`src/rtl/brc_seq.sv`:
```
// Sequential branch comparator.
// Compares two operands CHUNK bits per cycle, most significant chunk first, and stops at the
// first chunk that differs. A signed compare becomes an unsigned one by inverting both sign
// bits when the operands are captured. The captured funct3 then selects the branch outcome.
module brc_seq #(
    parameter int unsigned XLEN  = 32,
    parameter int unsigned CHUNK = 8
) (
    input  logic            i_clk,
    input  logic            i_rst,
    input  logic            i_valid,
    output logic            o_ready,
    input  logic [XLEN-1:0] i_rs1_data,
    input  logic [XLEN-1:0] i_rs2_data,
    input  logic            i_br_un,
    input  logic [2:0]      i_funct3,
    output logic            o_valid,
    input  logic            i_ready,
    output logic            o_br_less,
    output logic            o_br_equal,
    output logic            o_br_taken,
    output logic            o_br_illegal
);

    localparam int unsigned NCHUNK = XLEN / CHUNK;
    localparam int unsigned KW     = (NCHUNK > 1) ? $clog2(NCHUNK) : 1;

    // Stop elaboration if the chunk geometry cannot be sliced evenly.
    if ((CHUNK == 0) || ((XLEN % CHUNK) != 0) || ((CHUNK & (CHUNK - 1)) != 0))
    begin : gen_bad_geometry
        $error("brc_seq: CHUNK must be a power of two that divides XLEN");
    end

    typedef enum logic [1:0] {
        StIdle,
        StCmp,
        StDone
    } state_e;

    state_e          state_q, state_d;
    logic [KW-1:0]   k_q, k_d;
    logic [XLEN-1:0] a_q, a_d;
    logic [XLEN-1:0] b_q, b_d;
    logic [2:0]      funct3_q, funct3_d;
    logic            less_q, less_d;
    logic            equal_q, equal_d;

    logic [CHUNK-1:0] chunk_a;
    logic [CHUNK-1:0] chunk_b;
    logic [XLEN-1:0]  sign_bias;
    logic             last_chunk;
    logic             taken_raw;
    logic             illegal_raw;

    // Inverting the MSB maps two's-complement order onto unsigned order.
    assign sign_bias  = {~i_br_un, {(XLEN - 1){1'b0}}};
    assign last_chunk = (k_q == KW'(NCHUNK - 1));

    // Select chunk k of each operand; chunk 0 is the most significant one.
    always_comb begin
        chunk_a = '0;
        chunk_b = '0;
        for (int unsigned i = 0; i < NCHUNK; i++) begin
            if (k_q == KW'(i)) begin
                chunk_a = a_q[(NCHUNK - 1 - i) * CHUNK +: CHUNK];
                chunk_b = b_q[(NCHUNK - 1 - i) * CHUNK +: CHUNK];
            end
        end
    end

    // Next state: capture on accept, walk the chunks, hold the result until it is taken.
    always_comb begin
        state_d  = state_q;
        k_d      = k_q;
        a_d      = a_q;
        b_d      = b_q;
        funct3_d = funct3_q;
        less_d   = less_q;
        equal_d  = equal_q;
        unique case (state_q)
            StIdle: begin
                if (i_valid) begin
                    a_d      = i_rs1_data ^ sign_bias;
                    b_d      = i_rs2_data ^ sign_bias;
                    funct3_d = i_funct3;
                    k_d      = '0;
                    less_d   = 1'b0;
                    equal_d  = 1'b0;
                    state_d  = StCmp;
                end
            end
            StCmp: begin
                if (chunk_a != chunk_b) begin
                    // The first differing chunk decides the order outright.
                    less_d  = (chunk_a < chunk_b);
                    equal_d = 1'b0;
                    state_d = StDone;
                end else if (last_chunk) begin
                    less_d  = 1'b0;
                    equal_d = 1'b1;
                    state_d = StDone;
                end else begin
                    k_d = k_q + KW'(1);
                end
            end
            StDone: begin
                if (i_ready) begin
                    k_d     = '0;
                    state_d = StIdle;
                end
            end
            default: begin
                state_d = StIdle;
            end
        endcase
    end

    // State and captured request; reset discards any transaction in flight.
    always_ff @(posedge i_clk or posedge i_rst) begin
        if (i_rst) begin
            state_q  <= StIdle;
            k_q      <= '0;
            a_q      <= '0;
            b_q      <= '0;
            funct3_q <= '0;
            less_q   <= 1'b0;
            equal_q  <= 1'b0;
        end else begin
            state_q  <= state_d;
            k_q      <= k_d;
            a_q      <= a_d;
            b_q      <= b_d;
            funct3_q <= funct3_d;
            less_q   <= less_d;
            equal_q  <= equal_d;
        end
    end

    // Branch decode from the captured funct3; the compare mode was fixed at capture.
    always_comb begin
        taken_raw   = 1'b0;
        illegal_raw = 1'b0;
        case (funct3_q)
            3'b000:         taken_raw = equal_q;
            3'b001:         taken_raw = ~equal_q;
            3'b100, 3'b110: taken_raw = less_q;
            3'b101, 3'b111: taken_raw = ~less_q;
            default:        illegal_raw = 1'b1;
        endcase
    end

    // Handshake flags come straight from the state; result outputs are masked outside DONE.
    always_comb begin
        o_ready      = (state_q == StIdle);
        o_valid      = (state_q == StDone);
        o_br_less    = o_valid & less_q;
        o_br_equal   = o_valid & equal_q;
        o_br_taken   = o_valid & taken_raw;
        o_br_illegal = o_valid & illegal_raw;
    end

endmodule

```
`config.mk`:
```
export PLATFORM = ihp-sg13g2
export DESIGN_NAME = brc_seq
export DESIGN_NICKNAME = d
export VERILOG_FILES = /design/src/rtl/brc_seq.sv
export SDC_FILE = /design/constraint.sdc
export NUM_CORES = 1
export LEC_CHECK = 0
export BUFFER_PORTS_ARGS = -buffer_cell sg13g2_buf_4
export CORE_UTILIZATION = 40
export CTS_BUF_LIST = sg13g2_buf_2
export DETAILED_ROUTE_END_ITERATION = 6
export GPL_ROUTABILITY_DRIVEN = 0
export MAX_ROUTING_LAYER = Metal4
export RECOVER_POWER = 50
export SYNTH_ARGS = -nofsm -noshare
export SYNTH_HDL_FRONTEND = slang
export SYNTH_SLANG_ARGS = --single-unit
```
`constraint.sdc`:
```
create_clock -name i_clk -period 3.4 [get_ports i_clk]
set_input_delay 0.17 -clock i_clk [delete_from_list [all_inputs] [get_ports i_clk]]
set_output_delay 0.17 -clock i_clk [all_outputs]
set_load 0.05 [all_outputs]
```
==> results by group <==
Global routing
  • Tot GR Track Use: between 8 and 9%
  • GR Overflow Total: 0
  • Antenna violations before repair: 0
  • Largest net degree at the start of global routing: 17
  • First-pass GRT wire length: between 15,000 and 20,000 µm
  • Vias in the first global route: 2,544

Floorplan
  • Die extent in y: 161 µm
  • I/O pin cnt: 78
  • Row count: 33
  • Core ar.: about 0.016 mm²
  • Die Footprint: around 0.026 mm²
  • Initial Util: between 40 and 50%
  • Die width: about 160 µm
  • Well Taps: 0

Detailed routing
  • Vias per cell: around 5.7
  • ANT nets after route: 0
  • Wire length per cell: ~27 µm
  • 1st-iter DRT viols: 100
  • Detailed Route WL: 11,400 µm
  • Vias: 2,393
  • DRT Pass-1 Iters: 4
  • Drt drc: 0

Timing
  • Pins Over Slew Limit: 0
  • F_max: around 0.52 GHz
  • Setup_tns: 0 ps
  • Max_slew headroom: between 80% and 90%
  • Final Cycle Share: between 50% and 60%
  • RSZ-0062 raised after global routing: false
  • Fin Clk Skew: 15.8 ps
  • Slew at the pin closest to its max-slew limit: 415 ps
  • Max-fanout violation count: 1
  • Final worst setup slack: 1490 ps
  • Fin. Hold Viols: 0
  • Final setup fails: 0
  • Hold slack: 39.2 ps
  • Post-route minimum period: around 1900 ps

Logic synthesis
  • Synth Instances: ~250
  • Mapped cell area: roughly 0.0064 mm²
  • Netlist cell types: 26
  • Largest area contributor in the netlist: dfrbpq_1
  • Top_reg_cell synth: dfrbpq_1
  • Mean Syn Cell Area: ~26 µm²
  • Syn_nets: 320
  • Flops & latches, synth: 73
  • Synth warn: 1
  • Top cells by area, synth: dfrbpq_1 (56%), mux2_1 (19%), mux4_1 (9.6%)
  • Synth top area share: 56.1%
  • Register area share after synthesis: a little under three fifths

Clock network
  • Worst-skew pair later-pin latency: between 300 and 400 ps
  • H-tree levels: 4
  • CTS max path bufs: 2
  • CTS buffer count: 17
  • CTS root buf: buf_2
  • CTS tree: built
  • CTS clk-pin slew, worst paths: around 70 ps
  • Post-CTS setup buffers: 0
  • TritonCTS Sinks: 73

Cells and area
  • Layout area overhead: 35.9%
  • Sequential cell area: ~0.0036 mm²
  • Final #Nets: slightly below 500
  • Multi-input gate area: approximately 0.0025 mm²
  • Final design area excluding fillers: 0.00866 mm²
  • Fill cells: ~800
  • Antenna cells: 0
  • Proportion of layout cells with a drive suffix above 1: around 22%

Worst setup path
  • Max incr delay on CP: 380 ps
  • Slowest CP cell: buf_1
  • Crit path kind: reg2reg
  • Worst path cell trace: buf_1 > mux4_1 > xor2_1 > nor4_2 > and2_1 > and4_1 > nor3_1
  • Crit Path Max Fanout: 8
  • Critical Path End Type: flop
  • Critical path data required time: between 3000 and 4000 ps
  • Startpoint Class: flop
  • Worst path arrival time: 2120 ps
  • R2R setup slack: approximately 1500 ps

Power and ir drop
  • Switching pwr: ~660 µW
  • Power per cell area: roughly 350 mW/mm²
  • Lkg Pwr: between 500 and 600 nW
  • Share of power burned in combinational logic: ~28%
  • Clock network power share: 9.8%
  • Int Power: ~2.3 mW
  • Sw Ratio: between 20% and 30%
  • Peak supply drop: roughly 0.0044 V
  • Power share of the sequential group: between 60% and 70%

Placed design
  • Dpl hpwl: approximately 8500 µm
  • Placed Instance Area: between 0.007 and 0.008 mm²
  • Dpl ws: around 1500 ps
  • Port-buffer cells: between 70 and 80

Hold path
  • Worst min path class: in2reg

Outcome
  • Failing checks: fanout limit
  • Status: finished with violations

Job
  • Maxcap violations: 0
-- synthesized netlist by cell type, drive strengths merged (2+ instances only) --
cell,instances
dfrbpq,73
mux2,65
mux4,16
buf,13
xor2,12
nand2,11
o21ai,10
inv,9
a21oi,8
nand2b,8
and2,4
nor2,4
nor2b,3
a22oi,2
nand3,2
nor3,2
nor4,2
-- cells by family (layout without fill, tap and decap cells) --
logic type	Yosys count	after routing	synth area share, %
AND/OR/NAND/NOR	38	38	5.41
XOR/XNOR	12	12	2.73
flip-flops	73	73	56.1
multiplexers	81	81	28.1
buffers and inverters	22	197	4.33
AO/OA/AOI/OAI	22	22	3.33
-- power by group through the flow --
stage / combinational (mW) / sequential, mW / clock, mW
after floorplan: 0.646 / 1.83 / 0
after global routing: 0.912 / 1.91 / 0.337
final: 0.839 / 1.87 / 0.294
after CTS: 0.804 / 1.87 / 0.302
after global placement: 0.782 / 1.90 / 0
after detailed placement: 0.797 / 1.89 / 0
-- timing repair --
item,CTS,global route
resized for setup,0,0
hold endpoints to repair,1,63
hold buffers,1,63
-- routing by layer --
metal / up-vias / routed length (µm) / global-route usage [%]
Metal5: - / 0 / -
Metal4: 0 / 168 / 0
Metal3: 28 / 4960 / 9.79
Metal2: 1052 / 6250 / 14.4
Metal1: 1313 / - / -
-- worst max-delay path, delay by kind of cell (launching register included) --
| kind | cells | cell delay (ps) |
|---|---|---|
| multiplexers | 1 | 380 |
| XOR/XNOR | 1 | 130 |
| buffers and inverters | 1 | 380 |
| flip-flops | 1 | 290 |
| AND/OR/NAND/NOR | 4 | 610 |
-- path summary, 6_finish.rpt --
| path | startpoint | endpoint | depth (start not counted) |
|---|---|---|---|
| setup / recovery | k_q[1] | k_q[0] | 7 |
| hold / removal | i_rs2_data[19] | b_q[19] | 2 |
| setup reg to reg | k_q[1] | k_q[0] | 7 |
| hold reg to reg | b_q[31] | b_q[31] | 2 |
| max in group asynchronous | i_rst | state_q[1] | 6 |
| min in group asynchronous | i_rst | b_q[28] | 2 |
-- metrics by stage --
step                power [mW]  util [%]  instances
floorplan                 2.47         -        248
global placement          2.69      47.4        335
detailed placement        2.69      47.4        335
CTS                       2.98      48.7        360
global route              3.16      55.2        423
finish                    3.00      55.2        423
-- state kept, by name, indices dropped and copies added (netlist names) --
signal,flops
less_q,1
b_q,32
funct3_q,3
a_q,32
state_q,2
k_q,2
equal_q,1
-- cell type report --
type	count	area share (%)
repair buffers	164	26.8
clock buffers	17	1.78
clock inverters	7	0.440
inverters	9	0.566
multi-input cells	153	29.1
flip-flops and latches	73	41.3
-- placed cells by master, fill, tap and decap left out, drive strengths merged, types with 2 or more instances in the layout --
cell type | synthesis | final
nor2b | 3 | 3
xor2 | 12 | 12
nand2b | 8 | 8
nor3 | 2 | 2
a21oi | 8 | 8
dfrbpq | 73 | 73
nor2 | 4 | 4
mux4 | 16 | 16
and2 | 4 | 4
mux2 | 65 | 65
nand2 | 11 | 11
nor4 | 2 | 2
a22oi | 2 | 2
o21ai | 10 | 10
buf | 13 | 116
dlygate4sd3 | 0 | 64
nand3 | 2 | 2
inv | 9 | 16
Power figures use the tool's default switching activity.
